--- src/rtl/div_unit.sv ---
`default_nettype none
// ============================================================================
// Module      : div_unit
// Description : Iterative RV64M divide/remainder unit (DIV/DIVU/REM/REMU and
//               W variants). Radix-2 restoring division, one quotient bit per
//               cycle, with a busy/done handshake and a kill input for flushes.
// Revision    : 1.0 - initial release
// ============================================================================
module div_unit #(
    parameter int XLEN = 64
) (
    input  logic            clk,
    input  logic            rst,
    input  logic            start,
    input  logic [1:0]      op,
    input  logic            op_w,
    input  logic            kill,
    input  logic [XLEN-1:0] rs1_data,
    input  logic [XLEN-1:0] rs2_data,
    output logic            busy,
    output logic            done,
    output logic [XLEN-1:0] result
);

    localparam int            c_CNT_W = $clog2(XLEN) + 1;
    localparam logic [1:0]    c_IDLE  = 2'd0;
    localparam logic [1:0]    c_CALC  = 2'd1;
    localparam logic [1:0]    c_DONE  = 2'd2;
    localparam logic [XLEN-1:0] c_ONE = {{(XLEN-1){1'b0}}, 1'b1};

    logic [1:0]         r_state;
    logic               r_is_rem;
    logic               r_w;
    logic               r_neg_q;
    logic               r_neg_r;
    logic [XLEN-1:0]    r_rem;
    logic [XLEN-1:0]    r_quo;
    logic [XLEN-1:0]    r_div;
    logic [c_CNT_W-1:0] r_cnt;

    // Operand preparation: extension for W ops, sign flags and magnitudes
    logic            w_signed;
    logic [XLEN-1:0] w_a;
    logic [XLEN-1:0] w_b;
    logic            w_a_neg;
    logic            w_b_neg;
    logic [XLEN-1:0] w_a_mag;
    logic [XLEN-1:0] w_b_mag;
    logic [XLEN-1:0] w_min;
    logic            w_div0;
    logic            w_ovf;
    logic [XLEN-1:0] w_spec_raw;
    logic [XLEN-1:0] w_spec_res;

    assign w_signed = ~op[0];
    assign w_a = op_w ? {{(XLEN-32){w_signed & rs1_data[31]}}, rs1_data[31:0]} : rs1_data;
    assign w_b = op_w ? {{(XLEN-32){w_signed & rs2_data[31]}}, rs2_data[31:0]} : rs2_data;
    assign w_a_neg = w_signed & w_a[XLEN-1];
    assign w_b_neg = w_signed & w_b[XLEN-1];
    assign w_a_mag = w_a_neg ? (~w_a + c_ONE) : w_a;
    assign w_b_mag = w_b_neg ? (~w_b + c_ONE) : w_b;

    // Most-negative value at operand width (sign-extended for W ops)
    assign w_min = op_w ? {{(XLEN-31){1'b1}}, {31{1'b0}}} : {1'b1, {(XLEN-1){1'b0}}};
    assign w_div0 = (w_b == '0);
    assign w_ovf  = w_signed & (w_a == w_min) & (w_b == '1);

    // Divide-by-zero: q = all ones, r = dividend. Overflow: q = dividend, r = 0
    assign w_spec_raw = w_div0 ? (op[1] ? w_a : '1) : (op[1] ? '0 : w_a);
    assign w_spec_res = op_w ? {{(XLEN-32){w_spec_raw[31]}}, w_spec_raw[31:0]} : w_spec_raw;

    // One restoring-division step; remainder stays below the divisor so the
    // shifted value always fits in XLEN bits
    logic [XLEN-1:0] w_shift;
    logic [XLEN:0]   w_diff;
    logic            w_qbit;
    logic [XLEN-1:0] w_rem_nxt;
    logic [XLEN-1:0] w_quo_nxt;
    logic [XLEN-1:0] w_q_fin;
    logic [XLEN-1:0] w_r_fin;
    logic [XLEN-1:0] w_sel;
    logic [XLEN-1:0] w_calc_res;

    assign w_shift   = {r_rem[XLEN-2:0], r_quo[XLEN-1]};
    assign w_diff    = {1'b0, w_shift} - {1'b0, r_div};
    assign w_qbit    = ~w_diff[XLEN];
    assign w_rem_nxt = w_qbit ? w_diff[XLEN-1:0] : w_shift;
    assign w_quo_nxt = {r_quo[XLEN-2:0], w_qbit};

    // Sign correction on the final step; W results are sign-extended from bit 31
    assign w_q_fin    = r_neg_q ? (~w_quo_nxt + c_ONE) : w_quo_nxt;
    assign w_r_fin    = r_neg_r ? (~w_rem_nxt + c_ONE) : w_rem_nxt;
    assign w_sel      = r_is_rem ? w_r_fin : w_q_fin;
    assign w_calc_res = r_w ? {{(XLEN-32){w_sel[31]}}, w_sel[31:0]} : w_sel;

    // Control FSM and datapath registers; all outputs registered
    always_ff @(posedge clk or negedge rst) begin
        if (!rst) begin
            r_state  <= c_IDLE;
            r_is_rem <= 1'b0;
            r_w      <= 1'b0;
            r_neg_q  <= 1'b0;
            r_neg_r  <= 1'b0;
            r_rem    <= '0;
            r_quo    <= '0;
            r_div    <= '0;
            r_cnt    <= '0;
            busy     <= 1'b0;
            done     <= 1'b0;
            result   <= '0;
        end else begin
            case (r_state)
                c_IDLE: begin
                    if (start && !kill) begin
                        r_is_rem <= op[1];
                        r_w      <= op_w;
                        r_neg_q  <= w_a_neg ^ w_b_neg;
                        r_neg_r  <= w_a_neg;
                        r_div    <= w_b_mag;
                        r_rem    <= '0;
                        // W dividends sit in the top 32 bits so their MSB shifts out first
                        r_quo    <= op_w ? {w_a_mag[31:0], {(XLEN-32){1'b0}}} : w_a_mag;
                        r_cnt    <= op_w ? c_CNT_W'(32) : c_CNT_W'(XLEN);
                        busy     <= 1'b1;
                        if (w_div0 || w_ovf) begin
                            r_state <= c_DONE;
                            done    <= 1'b1;
                            result  <= w_spec_res;
                        end else begin
                            r_state <= c_CALC;
                        end
                    end
                end
                c_CALC: begin
                    if (kill) begin
                        r_state <= c_IDLE;
                        busy    <= 1'b0;
                    end else begin
                        r_rem <= w_rem_nxt;
                        r_quo <= w_quo_nxt;
                        r_cnt <= r_cnt - c_CNT_W'(1);
                        if (r_cnt == c_CNT_W'(1)) begin
                            r_state <= c_DONE;
                            done    <= 1'b1;
                            result  <= w_calc_res;
                        end
                    end
                end
                c_DONE: begin
                    r_state <= c_IDLE;
                    busy    <= 1'b0;
                    done    <= 1'b0;
                end
                default: begin
                    r_state <= c_IDLE;
                    busy    <= 1'b0;
                    done    <= 1'b0;
                end
            endcase
        end
    end

endmodule
`default_nettype wire

--- config.mk ---
export PLATFORM = asap7
export DESIGN_NAME = div_unit
export DESIGN_NICKNAME = d
export VERILOG_FILES = /design/src/rtl/div_unit.sv
export SDC_FILE = /design/constraint.sdc
export NUM_CORES = 1
export LEC_CHECK = 0
export ABC_AREA = 1
export BUFFER_PORTS_ARGS = -buffer_cell BUFx2_ASAP7_75t_R
export CORE_UTILIZATION = 54
export CORNER = TC
export DETAILED_ROUTE_END_ITERATION = 10
export PLACE_DENSITY = 0.8
export SLEW_MARGIN = 20
export SYNTH_ARGS = -nofsm -noshare
export SYNTH_HDL_FRONTEND = slang
export SYNTH_SLANG_ARGS = --single-unit
--- constraint.sdc ---
# times in ps, capacitances in fF
create_clock -name clk -period 860 [get_ports clk]
set_input_delay 86 -clock clk [delete_from_list [all_inputs] [get_ports clk]]
set_output_delay 86 -clock clk [all_outputs]
set_load 1 [all_outputs]
# After elaboration in Yosys (flattened, before gate mapping)

Cells that the tools add are included.
Widths: inputs -> output; s select.

$add $sub $neg: 6
Eq/ne operators: 10
Mux-type cells: 43
Bitwise operators: 13
Reduce and logical (&&, ||, !) cells: 12

Operators with widths:

| cell                  | count |
|---|---|
| $mux 64               | 20 |
| $add 64x1->64 const B | 4 |
| $not 64->64           | 4 |
| $pmux 64 s2           | 2 |
| $mux 63               | 3 |
| $pmux 63 s2           | 1 |
| $sub 64x64->65        | 1 |
| $eq 64x64->1          | 1 |
| $eq 64x64->1 const B  | 1 |
| $logic_not 64->1      | 1 |
| $mux 7                | 3 |
| $pmux 7 s2            | 1 |
| $ne 2x2->1 const B    | 5 |
| $mux 2                | 4 |
| $eq 7x1->1 const B    | 1 |
| $sub 7x1->7 const B   | 1 |
| $and 1x1->1           | 6 |
| $mux 1                | 6 |
| $reduce_and 2->1      | 3 |
| $reduce_and 5->1      | 1 |
| $pmux 1 s2            | 2 |
| $pmux 2 s2            | 1 |
| $reduce_and 4->1      | 1 |
| $ne 3x3->1 const B    | 1 |
| other kinds (9)       | 10 |

Register bits: 270
Input bits: 135
Word-level logic and storage cells: 96

# Logic depth before layout (Yosys ltp)

Gate-level depths: netlist (run 1).

Depth after elaboration: 10
Depth in mapped cells: 27
Mapped depth without buffers: 27

# Least setup slack after synthesis (run 1)

Ideal clock, no wire load.

Path kind: reg-to-reg
From: register r_quo[63]
To: register result[60]
Library setup time: 23.1 ps
Data arrival time: 639.9 ps
Data required time: 836.9 ps
Setup slack: 197.0 ps
Cell stages (with the launch flop): 27
Buffers on the path: 3
Cell sequence: DFFASRHQNx1 BUFx2 NAND2x1 INVx1 FAx1 OAI21x1 AOI21x1 NAND2x1 AOI21x1 OAI21x1 AOI21x1 NOR2x2 BUFx6f BUFx3 NAND2x1 OAI21x1 NAND2x1 NOR2x1 NAND3x1 OAI21x1 NAND2x1 INVx1 NAND3x1 AOI21x1 OAI21x1 NAND2x1 AOI21x1

Word-level cells in the longest chain between the ends: 10
Elaborated cells on any way between the ends: 14
Classes of those cells: add/sub: 3; mux: 8; bitwise: 3

Ends and longest elaborated chain:

| element                                     | line   | text |
|---|---|---|
| start: declaration                          | 37     | `logic [XLEN-1:0] r_quo;` |
| start signal: assignment                    | 122    | `r_quo <= op_w ? {w_a_mag[31:0], {(XLEN-32){1'b0}}} : w_a_mag;` |
| start signal: assignment                    | 140    | `r_quo <= w_quo_nxt;` |
| $sub 64x64->65                              | 85     | `assign w_diff = {1'b0, w_shift} - {1'b0, r_div};` |
| $mux 64 / $not 1->1 (equally long branches) | 87, 86 |  |
| $not 64->64 (on tied branches)              | 92, 91 |  |
| $add 64x1->64 (on tied branches)            | 92, 91 |  |
| $mux 64 (on tied branches)                  | 92, 91 |  |
| $mux 64 *                                   | 93     | `assign w_sel = r_is_rem ? w_r_fin : w_q_fin;` |
| $mux 64 *                                   | 94     | `assign w_calc_res = r_w ? {{(XLEN-32){w_sel[31]}}, w_sel[31:0]} : w_sel;` |
| $mux 64 *                                   | 142    | `if (r_cnt == c_CNT_W'(1)) begin` |
| $mux 64 *                                   | 135    | `if (kill) begin` |
| $pmux 64 s2 *                               | 112    | `case (r_state)` |
| end signal: assignment                      | 128    | `result <= w_spec_res;` |
| end signal: assignment                      | 145    | `result <= w_calc_res;` |
| end: declaration                            | 22     | `output logic [XLEN-1:0] result` |

Mark *: on every way between the ends. The rest lies on a longest branch, timed or not. The select of a mux whose other input is x is not followed.
A chain may end at the register's enable or synchronous reset.

# Final worst setup path (run 1)

From: register r_quo[63]
To: register result[53]

Same word-level chain as after synthesis.

==> impl_metrics.py, run 1 <==
metrics = {
    "clock_network": {
        "cts_buffer_depth": 3,
        "htreeDepth": 1,
        "root_buffer": "BUFx8",
        "numCtsBuffers": 17,
        "cts.sinks": 270,
        "cts_tree": "built",
        "clk_latency_ps": 92,
        "path_clk_slew_ps": 19,
        "cts_setup_buffers": 0,
    },
    "synthesis": {
        "synthTopCellsByArea": "DFFASRHQNx1 20%, NOR2x1 9.8%, NAND2x1 9.1%",
        "yosys.area.top_type": "DFFASRHQNx1",
        "yosysUniqueCellTypes": 42,
        "synth_top_cell_area_share_pct": 20.0,
        "synth-async-reset-ratio_pct": 100,
        "syn-instance-count": 4549,
        "synth-simple-area-share_pct": 31.9,
        "synth_ff_type": "DFFASRHQNx1",
        "syn_avg_cell_area_um2": 0.113,
        "synth_compound_gate_area_share_pct": 30.5,
        "ys.warnings.count": 1,
        "ys_ff_latch": 270,
        "yosysSeqAreaShare_pct": 20.0,
        "synthXorXnorAreaFrac_pct": 8.24,
        "synth_area_um2": 512,
        "synth_comb_area_leader": "simple AND/OR/NAND/NOR gates",
        "synth_fa_ha_area_share_pct": 0.552,
    },
    "final_layout": {
        "seq_area_um2": 102,
        "nNetsFinal": 4994,
        "fin_area_um2": 543,
        "antenna_cells": 0,
        "drive_gt1_share_pct": 20.6,
        "multi_input_area_um2": 365,
        "areaGrowthSynthToFinish_pct": 5.91,
        "utilization_pct": 57.9,
        "fillers": 5129,
    },
    "routing": {
        "wl_per_cell_um": 2.92,
        "drc": 0,
        "drt_iter0_markers": 981,
        "dr_wl_m4_mm": 2.80,
        "via_per_inst": 8.22,
        "num_vias": 42300,
        "highest_layer": "M6",
        "dr.pass1.iters": 6,
        "wirelength_mm": 15.0,
        "wl_m3_mm": 7.10,
        "drt-m2-wl_mm": 4.74,
        "ant_nets": 0,
    },
    "global_routing": {
        "overflow": 0,
        "grt_pass1_wl_mm": 21.7,
        "grt.total_usage_pct": 16.3,
        "grt_pass1_vias": 36200,
        "grt_max_degree": 128,
    },
    "sta": {
        "clock_skew_ps": 10.1,
        "worst_slew_pin_slew_ps": 345,
        "hold_viol": 0,
        "rsz0062_at_grt": "false",
        "fin_crit_sh_pct": 95.3,
        "setup_tns_ps": 0,
        "max_clock_freq_ghz": 1.22,
        "setup_violations": 0,
        "slew_violations": 24,
        "period_minus_slack_ps": 820,
        "slew_headroom_pct": -7.80,
    },
    "outcome": {
        "failed_checks": "slew limit",
        "outcome": "finished, violations left",
    },
    "power_and_ir_drop": {
        "power_frac_comb_pct": 79.3,
        "seq_power_share_pct": 15.7,
        "p_per_area_nw_per_um2": 10500,
        "finalPower_mw": 5.67,
        "swShare_pct": 58.0,
        "p_leak_nw": 392,
        "p_int_mw": 2.38,
        "switchingPower_mw": 3.29,
        "pwr-share-clk_pct": 5.0,
        "ir_worst_vdd_mv": 4.95,
    },
    "setup_path": {
        "crit_path_frequent_cell": "AOI21x1",
        "crit_chain": "NAND2x1 > INVx1 > FAx1 > OAI21x1 > AOI21x1 > AOI21x1 > OAI21x1 > AOI21x1 > OAI21x1 > BUFx3 > BUFx6f > NOR2x1 > INVx1 > OAI21x1 > NAND2x1 > NOR2x1 > NAND3x1 > NOR2x1 > AOI21x1 > OR2x2 > AOI21x1 > OAI21x1 > NAND2x1 > AOI21x1",
        "reg2reg_slack_ps": 40,
        "arrival_ps": 887,
        "reg2reg_to": "result[53]$_DFFE_PN0P_",
        "r2r_cells": 24,
        "r2r-start": "r_quo[63]$_DFFE_PN0P_",
        "crit_path_end_kind": "register",
        "slowest_delay_ps": 86,
        "cp-start-kind": "register",
        "slowest_stage": "DFFASRHQNx1",
        "path_class": "register to register",
        "cp_data_required_time_ps": 927,
        "path_max_fanout": 41,
    },
    "hold_path": {
        "hp-class": "input pin to asynchronous set/reset pin",
    },
    "place": {
        "hpwlAfterDp_mm": 12.5,
        "port_buffers": 200,
        "place_congestion": 0.671,
        "post_dp_cell_area_um2": 534,
    },
    "floorplan": {
        "io_pins": 201,
        "die_w_um": 32.8,
        "core_um2": 937,
        "dieArea_um2": 1080,
        "initial_utilization_pct": 54.6,
        "row_count": 113,
        "die_h_um": 32.8,
    },
    "run": {
        "maxCapViolations": 0,
    },
}
==> stage by stage <==
| stage | setup WS [ps] | cells | hold WS [ps] |
|---|---|---|---|
| 2_1_floorplan | 197 | 4818 | 55.2 |
| 3_3_place_gp | 78.3 | 5117 | 57.5 |
| 3_5_place_dp | 68.0 | 5117 | 57.3 |
| 4_1_cts | 66.9 | 5145 | 1.94 |
| 5_1_grt | 23.6 | 5150 | 13.6 |
| 6_report | 40.4 | 5150 | 17.0 |
==> flip-flops by register name (all words and copies together), names as in the netlist <==
name      count
r_quo        64
result       64
r_div        64
busy          1
r_is_rem      1
done          1
r_neg_q       1
r_w           1
r_rem        63
r_neg_r       1
r_state       2
r_cnt         7
==> repair_timing <==
item	4_1_cts	5_1_grt
resized for setup	0	0
hold buffers	0	1
hold endpoints to repair	0	2
==> logic make-up (layout without fill, tap and decap cells) <==
family                     count (synthesis)  count (layout)
and+or+nand+nor                         1739            1739
xor gates and xnor gates                 263             263
DFF                                      270             270
buffers and inverters                    844             893
adders and majority gates                 21              21
AOI/OAI and AO/OA                       1411            1411
other                                      1             270
==> cell type report <==
type	instances	share of cell area (%)
tap	283	1.52
sequential	270	18.9
inverter	605	4.91
clock buffer	21	0.978
tie	270	2.18
timing repair buffer	260	4.03
clock inverter	7	0.263
multi-input combinational	3434	67.3
==> power by group through the flow <==
stage	Clock [mW]	Combinational (mW)	Sequential (mW)
detailed placement	0	4.40	0.889
CTS	0.280	4.41	0.882
floorplan	0	3.92	0.747
finish	0.282	4.50	0.894
global route	0.291	4.63	0.900
global placement	0	4.37	0.886
==> layer usage <==
metal  vias up  track usage, %
M1       15300               -
M2       22800            37.4
M3        3823            32.2
M4         334            7.48
M5          11            2.59
M6           0               0
M7           -               0
==> worst max path at each step <==
stage / end / startpoint / cells after the start
2_1_floorplan: result[60]$_DFFE_PN0P_ / r_quo[63]$_DFFE_PN0P_ / 26
3_3_place_gp: result[47]$_DFFE_PN0P_ / r_quo[63]$_DFFE_PN0P_ / 23
3_5_place_dp: result[47]$_DFFE_PN0P_ / r_quo[63]$_DFFE_PN0P_ / 23
4_1_cts: result[44]$_DFFE_PN0P_ / r_div[1]$_DFFE_PN0P_ / 23
5_1_grt: result[44]$_DFFE_PN0P_ / r_div[1]$_DFFE_PN0P_ / 23
6_report: result[53]$_DFFE_PN0P_ / r_quo[63]$_DFFE_PN0P_ / 24
==> worst max-delay path: cells and delay by family (launching register included) <==
kind / cells / cell delay, ps
compound gates: 11 / 269
simple gates: 8 / 234
buf+inv: 4 / 132
flops: 1 / 86
fa+ha+maj: 1 / 37
==> synthesized netlist by cell type, drive strengths merged (22+ instances only) <==
master     count
OR3           60
AND5          33
AO22          40
NAND2        551
OR2           22
AND3         101
NOR2         587
BUF          239
OAI21        383
XOR2         172
AND4          54
OR4           22
NOR3          54
AO32          25
AO21         347
AOI22         34
DFFASRHQN    270
AND2         205
NAND3         44
OA211         26
OA21         132
OAI22         52
INV          605
XNOR2         91
AOI21        353
==> layout by cell type, fill, tap and decap left out, types with 132 or more instances in the layout <==
master	count
OA21x2	132
XOR2x2	171
NOR2x1	575
OAI21x1	383
INVx1	594
NAND2x1	531
AO21x1	347
AOI21x1	353
DFFASRHQNx1	270
BUFx2	204
AND2x2	204
TIEHIx1	270
Note: power is estimated with default switching activity, not from simulation.
==> run 2: changes to the inputs <==
--- a/config.mk
+++ b/config.mk
@@ -7,10 +7,10 @@
 export LEC_CHECK = 0
 export ABC_AREA = 1
 export BUFFER_PORTS_ARGS = -buffer_cell BUFx2_ASAP7_75t_R
-export CORE_UTILIZATION = 54
+export CORE_UTILIZATION = 40
 export CORNER = TC
 export DETAILED_ROUTE_END_ITERATION = 10
-export PLACE_DENSITY = 0.8
+export PLACE_DENSITY = 0.64
 export SLEW_MARGIN = 20
 export SYNTH_ARGS = -nofsm -noshare
 export SYNTH_HDL_FRONTEND = slang
==> run 2 against run 1 <==
  * The flow now finishes without violations
  * Flip-flop and latch count unchanged
  * Maximum frequency fell by 1.4%
  * Sequential share of layout area shrank 0.070 points
  * Register-to-register slack got worse by 12 ps
  * Worst hold slack got worse by 5.2 ps
  * Clock skew grew 0.34 ps
  * Critical path type unchanged
  * Largest cell class unchanged
==> impl_metrics.py, run 2 (same netlist as run 1, synthesis figures left out) <==
metrics = {
    "global_routing": {
        "grt_pass1_vias": 36600,
        "grt.total_usage_pct": 14.0,
        "grt_pass1_wl_mm": 24.1,
        "overflow": 0,
        "grt_max_degree": 112,
    },
    "sta": {
        "clock_skew_ps": 10.4,
        "rsz0062_at_grt": "false",
        "slew_violations": 0,
        "hold_viol": 0,
        "max_clock_freq_ghz": 1.20,
        "slew_headroom_pct": 20.1,
        "period_minus_slack_ps": 832,
        "worst_slew_pin_slew_ps": 256,
        "fin_crit_sh_pct": 96.7,
        "setup_violations": 0,
        "setup_tns_ps": 0,
    },
    "hold_path": {
        "hp-class": "input pin to asynchronous set/reset pin",
    },
    "routing": {
        "drt_iter0_markers": 1000,
        "via_per_inst": 8.32,
        "dr.pass1.iters": 5,
        "drc": 0,
        "ant_nets": 0,
        "num_vias": 43300,
        "wl_per_cell_um": 3.31,
        "wirelength_mm": 17.2,
    },
    "floorplan": {
        "core_um2": 1270,
        "io_pins": 201,
        "initial_utilization_pct": 40.2,
        "die_w_um": 37.8,
        "die_h_um": 37.8,
        "dieArea_um2": 1430,
        "row_count": 132,
    },
    "setup_path": {
        "cp_data_required_time_ps": 947,
        "cp-start-kind": "register",
        "crit_chain": "INVx1 > FAx1 > INVx1 > AOI21x1 > OAI21x1 > OAI21x1 > NAND2x1 > AOI21x1 > OAI21x1 > AOI21x1 > NOR2x1 > NOR2x1 > NAND2x2 > NOR2x1 > AND2x4 > AOI21x1 > XOR2x1 > OAI21x1 > NAND2x2 > INVx2 > OAI21x1 > AOI21x1",
        "reg2reg_slack_ps": 28,
        "slowest_delay_ps": 78,
        "arrival_ps": 918,
        "slowest_stage": "OAI21x1",
        "path_max_fanout": 18,
        "path_class": "register to register",
        "crit_path_end_kind": "register",
        "r2r_cells": 22,
    },
    "power_and_ir_drop": {
        "finalPower_mw": 5.76,
        "p_leak_nw": 394,
        "ir_worst_vdd_mv": 3.94,
        "p_per_area_nw_per_um2": 10600,
    },
    "final_layout": {
        "seq_area_um2": 102,
        "nNetsFinal": 5001,
        "antenna_cells": 0,
        "drive_gt1_share_pct": 20.7,
        "fillers": 6762,
        "areaGrowthSynthToFinish_pct": 6.30,
        "final_common_cell": "INVx1",
        "multi_input_area_um2": 365,
        "most-common-layout-cells": "593 x INVx1, 575 x NOR2x1, 531 x NAND2x1",
        "largestRegisters": "r_div x64, r_quo x64, result x64",
        "fin_area_um2": 545,
    },
    "clock_network": {
        "clk_latency_ps": 96,
        "cts_buffer_depth": 3,
        "htreeDepth": 1,
        "path_clk_slew_ps": 18,
        "cts.sinks": 270,
        "cts_tree": "built",
        "root_buffer": "BUFx8",
        "numCtsBuffers": 17,
    },
    "place": {
        "post_dp_cell_area_um2": 536,
        "place_congestion": 0.682,
        "hpwlAfterDp_mm": 14.2,
        "port_buffers": 200,
    },
    "outcome": {
        "outcome": "finished clean",
    },
    "run": {
        "maxCapViolations": 0,
    },
}
## run 2: through the flow
stage / hold slack (ps) / util, % / setup WS (ps) / cells
after floorplan: 55.2 / - / 197 / 4818
after global placement: 59.4 / 42.1 / 49.5 / 5170
after detailed placement: 59.1 / 42.1 / 45.6 / 5170
after CTS: 1.06 / 42.6 / 49.5 / 5199
after global routing: 9.88 / 42.7 / 3.49 / 5206
final: 11.8 / 42.7 / 28.4 / 5206
## run 2: cell type report
class,instances,area share [%]
Tap cell,331,1.77
Sequential cell,270,18.8
Tie cell,270,2.17
Clock buffer,23,1.06
Clock inverter,6,0.155
Inverter,605,4.89
Timing Repair Buffer,267,4.14
Multi-Input combinational cell,3434,67.0
## run 2: where the power goes
| part | switching (mW) | internal, mW |
|---|---|---|
| combinational | 2.92 | 1.66 |
| clock | 0.150 | 0.143 |
| sequential | 0.288 | 0.598 |
| total | 3.36 | 2.40 |
## run 2: path summary, 6_finish.rpt
path / from / to
max: r_div[1]$_DFFE_PN0P_ / result[36]$_DFFE_PN0P_
min: rst / result[36]$_DFFE_PN0P_
max reg2reg: r_div[1]$_DFFE_PN0P_ / result[36]$_DFFE_PN0P_
min reg2reg: busy$_DFFE_PN0P_ / busy$_DFFE_PN0P_
max in group asynchronous: rst / r_div[28]$_DFFE_PN0P_
min in group clk: rs2_data[7] / r_div[7]$_DFFE_PN0P_
## run 2: worst max-delay path, delay by kind of cell, from the launching register on
kind / cells / cell delay (ps)
AND/OR/NAND/NOR: 7 / 246
XOR/XNOR: 1 / 35
flip-flops: 1 / 75
AO/OA/AOI/OAI: 10 / 271
buffers and inverters: 3 / 130
adder cells (fa/ha/maj): 1 / 42
## run 2: metal layers
layer  wire length (um)  vias up  part of all wire (%)  GRT usage (%)
M1                    -    15400                     -              -
M2                 6020    24100                    35           32.9
M3                 8070     3476                    47           27.5
M4                 2630      307                    15           5.37
M5                  488        8                   2.8           2.47
M6                   14        0                 0.081              0
M7                    0        -                     0              0
## run 2: what timing repair did
item	in CTS	in global routing
setup endpoints to repair	0	9
endpoints found under the hold margin	0	15
setup buffers	0	1
hold buffers	0	1
resized for setup	0	0
==> run 3: changes to the inputs <==
--- a/config.mk
+++ b/config.mk
@@ -7,10 +7,10 @@
 export LEC_CHECK = 0
 export ABC_AREA = 1
 export BUFFER_PORTS_ARGS = -buffer_cell BUFx2_ASAP7_75t_R
-export CORE_UTILIZATION = 40
+export CORE_UTILIZATION = 25
 export CORNER = TC
 export DETAILED_ROUTE_END_ITERATION = 10
-export PLACE_DENSITY = 0.64
+export PLACE_DENSITY = 0.48
 export SLEW_MARGIN = 20
 export SYNTH_ARGS = -nofsm -noshare
 export SYNTH_HDL_FRONTEND = slang
==> run 3 against run 2 <==
  * Clock skew grew 2.0 ps
  * Flip-flop and latch count did not move
  * First-iteration DRC count down 30%
  * Clock-buffer cell count up 3
  * Sequential power up 2%
  * Worst setup slack better by 32 ps
  * Critical path type unchanged
  * Routed wire length increased by 9.9%
  * Worst hold slack better by 7.5 ps
  * Sequential share of layout area decreased by 0.22 points
  * Final cell count is 2.0% higher
  * Critical path depth unchanged
  * Combinational power about the same
==> impl_metrics.py, run 3 (same netlist as run 1, synthesis figures left out) <==
metrics = {
    "outcome": {
        "outcome": "finished clean",
    },
    "sta": {
        "period_minus_slack_ps": 799,
        "max_clock_freq_ghz": 1.25,
        "setup_violations": 0,
        "fin_ws_ps": 60.9,
        "rsz0062_at_grt": "false",
        "slew_headroom_pct": 15.5,
        "worst_slew_pin_slew_ps": 270,
        "fin_crit_sh_pct": 92.9,
        "clock_skew_ps": 12.5,
        "slew_violations": 0,
        "setup_tns_ps": 0,
        "hold_viol": 0,
    },
    "place": {
        "pre_cts_ws_ps": 68.4,
        "port_buffers": 200,
        "hpwlAfterDp_mm": 15.6,
        "place_inst": 5276,
        "place_congestion": 0.632,
    },
    "global_routing": {
        "grt_max_degree": 110,
        "overflow": 0,
        "grt_pass1_wl_mm": 25.7,
        "grt_pass1_vias": 36200,
        "grt.total_usage_pct": 9.81,
    },
    "floorplan": {
        "row_count": 167,
        "io_pins": 201,
        "initial_utilization_pct": 25.1,
        "die_h_um": 47.3,
        "core_um2": 2040,
        "dieArea_um2": 2230,
        "die_w_um": 47.3,
    },
    "final_layout": {
        "areaGrowthSynthToFinish_pct": 7.57,
        "drive_gt1_share_pct": 21.0,
        "utilization_pct": 27.0,
        "most-common-layout-cells": "593 x INVx1, 575 x NOR2x1, 531 x NAND2x1",
        "antenna_cells": 0,
        "nNetsFinal": 5017,
        "instances_no_fill": 5311,
        "largestRegisters": "r_div x64, r_quo x64, result x64",
        "final_common_cell": "INVx1",
        "fillers": 9496,
    },
    "routing": {
        "ant_nets": 0,
        "drt_iter0_markers": 696,
        "via_per_inst": 8.15,
        "num_vias": 43300,
        "drc": 0,
        "wl_per_cell_um": 3.56,
        "wirelength_mm": 18.9,
        "dr.pass1.iters": 6,
    },
    "setup_path": {
        "slowest_stage": "DFFASRHQNx1",
        "r2r-start": "r_quo[63]$_DFFE_PN0P_",
        "crit_path_end_kind": "register",
        "cp-start-kind": "register",
        "cp_data_required_time_ps": 924,
        "slowest_delay_ps": 86,
        "reg2reg_to": "result[59]$_DFFE_PN0P_",
        "crit_chain": "NAND2x1 > INVx1 > FAx1 > OAI21x1 > AOI21x1 > AOI21x1 > OAI21x1 > AOI21x1 > OAI21x1 > BUFx10 > BUFx10 > AOI21x1 > NAND2x1 > NOR2x1 > NAND2x1 > INVx1 > AO21x1 > NAND3x1 > AOI21x1 > OAI21x1 > NAND2x1 > AOI21x1",
        "arrival_ps": 863,
        "crit_path_frequent_cell": "AOI21x1",
        "reg2reg_slack_ps": 61,
        "startpoint": "r_quo[63]$_DFFE_PN0P_",
        "path_max_fanout": 54,
        "r2r_cells": 22,
        "path_class": "register to register",
    },
    "clock_network": {
        "htreeDepth": 1,
        "cts_tree": "built",
        "cts_resized": 0,
        "clk_latency_ps": 89,
        "cts.sinks": 270,
        "cts_setup_buffers": 0,
        "root_buffer": "BUFx16f",
        "path_clk_slew_ps": 16,
        "cts_buffer_depth": 3,
        "numCtsBuffers": 19,
    },
    "power_and_ir_drop": {
        "p_per_area_nw_per_um2": 10700,
        "p_leak_nw": 400,
        "ir_worst_vdd_mv": 4.12,
        "finalPower_mw": 5.92,
    },
    "hold_path": {
        "hp-class": "input pin to asynchronous set/reset pin",
    },
    "run": {
        "maxCapViolations": 0,
    },
}
run 3: changes by cell type in the layout (fill, tap and decap cells not counted), moves of 4 or more:
cell / delta
BUFx8: -4
BUFx3: +17
BUFx10: +6
BUFx24: +14
BUFx16f: -11
run 3: how the worst max path moves through the flow:
stage,endpoint,slack (ps),cells after the start
finish,result[59]$_DFFE_PN0P_,61,22
global route,result[55]$_DFFE_PN0P_,39,24
CTS,result[55]$_DFFE_PN0P_,82,24
detailed placement,result[38]$_DFFE_PN0P_,68,20
global placement,result[38]$_DFFE_PN0P_,73,20
floorplan,result[60]$_DFFE_PN0P_,197,26
run 3: through the flow:
| step | area (um2) | hold WS (ps) |
|---|---|---|
| global placement | 540 | 59.0 |
| CTS | 550 | 2.54 |
| floorplan | 524 | 55.2 |
| finish | 551 | 19.3 |
| global route | 551 | 13.1 |
| detailed placement | 540 | 57.2 |
run 3: area by class of cell:
cell class | count | area [um2] | share of cell area [%]
well taps | 418 | 12.2 | 2.21
clock inverters | 7 | 0.889 | 0.161
multi-input cells | 3434 | 365 | 66.2
flip-flops and latches | 270 | 102 | 18.6
clock buffers | 26 | 9.20 | 1.67
tie cells | 270 | 11.8 | 2.14
inverters | 605 | 26.7 | 4.84
repair buffers | 281 | 23.0 | 4.18
run 3: worst max-delay path, delay by kind of cell (launching register included):
kind,cells,cell delay [ps]
buffers and inverters,4,116
and+or+nand+nor,6,172
adders and majority gates,1,35
DFF,1,86
AOI/OAI and AO/OA,11,308
run 3: repair_timing:
action | 4_1_cts | 5_1_grt
hold buffers | 0 | 1
setup endpoints to repair | 0 | 0
hold endpoints to repair | 0 | 14
run 3: report_power, final:
group,leakage [nW],internal [mW],switching (mW)
Sequential,45.1,0.598,0.306
Combinational,340,1.67,2.94
Clock,15.6,0.243,0.164
Total,400,2.51,3.41
run 3: metal layers:
| metal | share of wire (%) | global-route usage (%) | wire, um | up-vias |
|---|---|---|---|---|
| M1 | - | - | - | 15400 |
| M2 | 39 | 23.2 | 7370 | 25100 |
| M3 | 49 | 20.2 | 9260 | 2543 |
| M4 | 9.5 | 2.64 | 1800 | 273 |
| M5 | 2.5 | 1.48 | 469 | 4 |
| M6 | 0 | 0 | 0 | 4 |
| M7 | 0.011 | 0 | 2 | - |
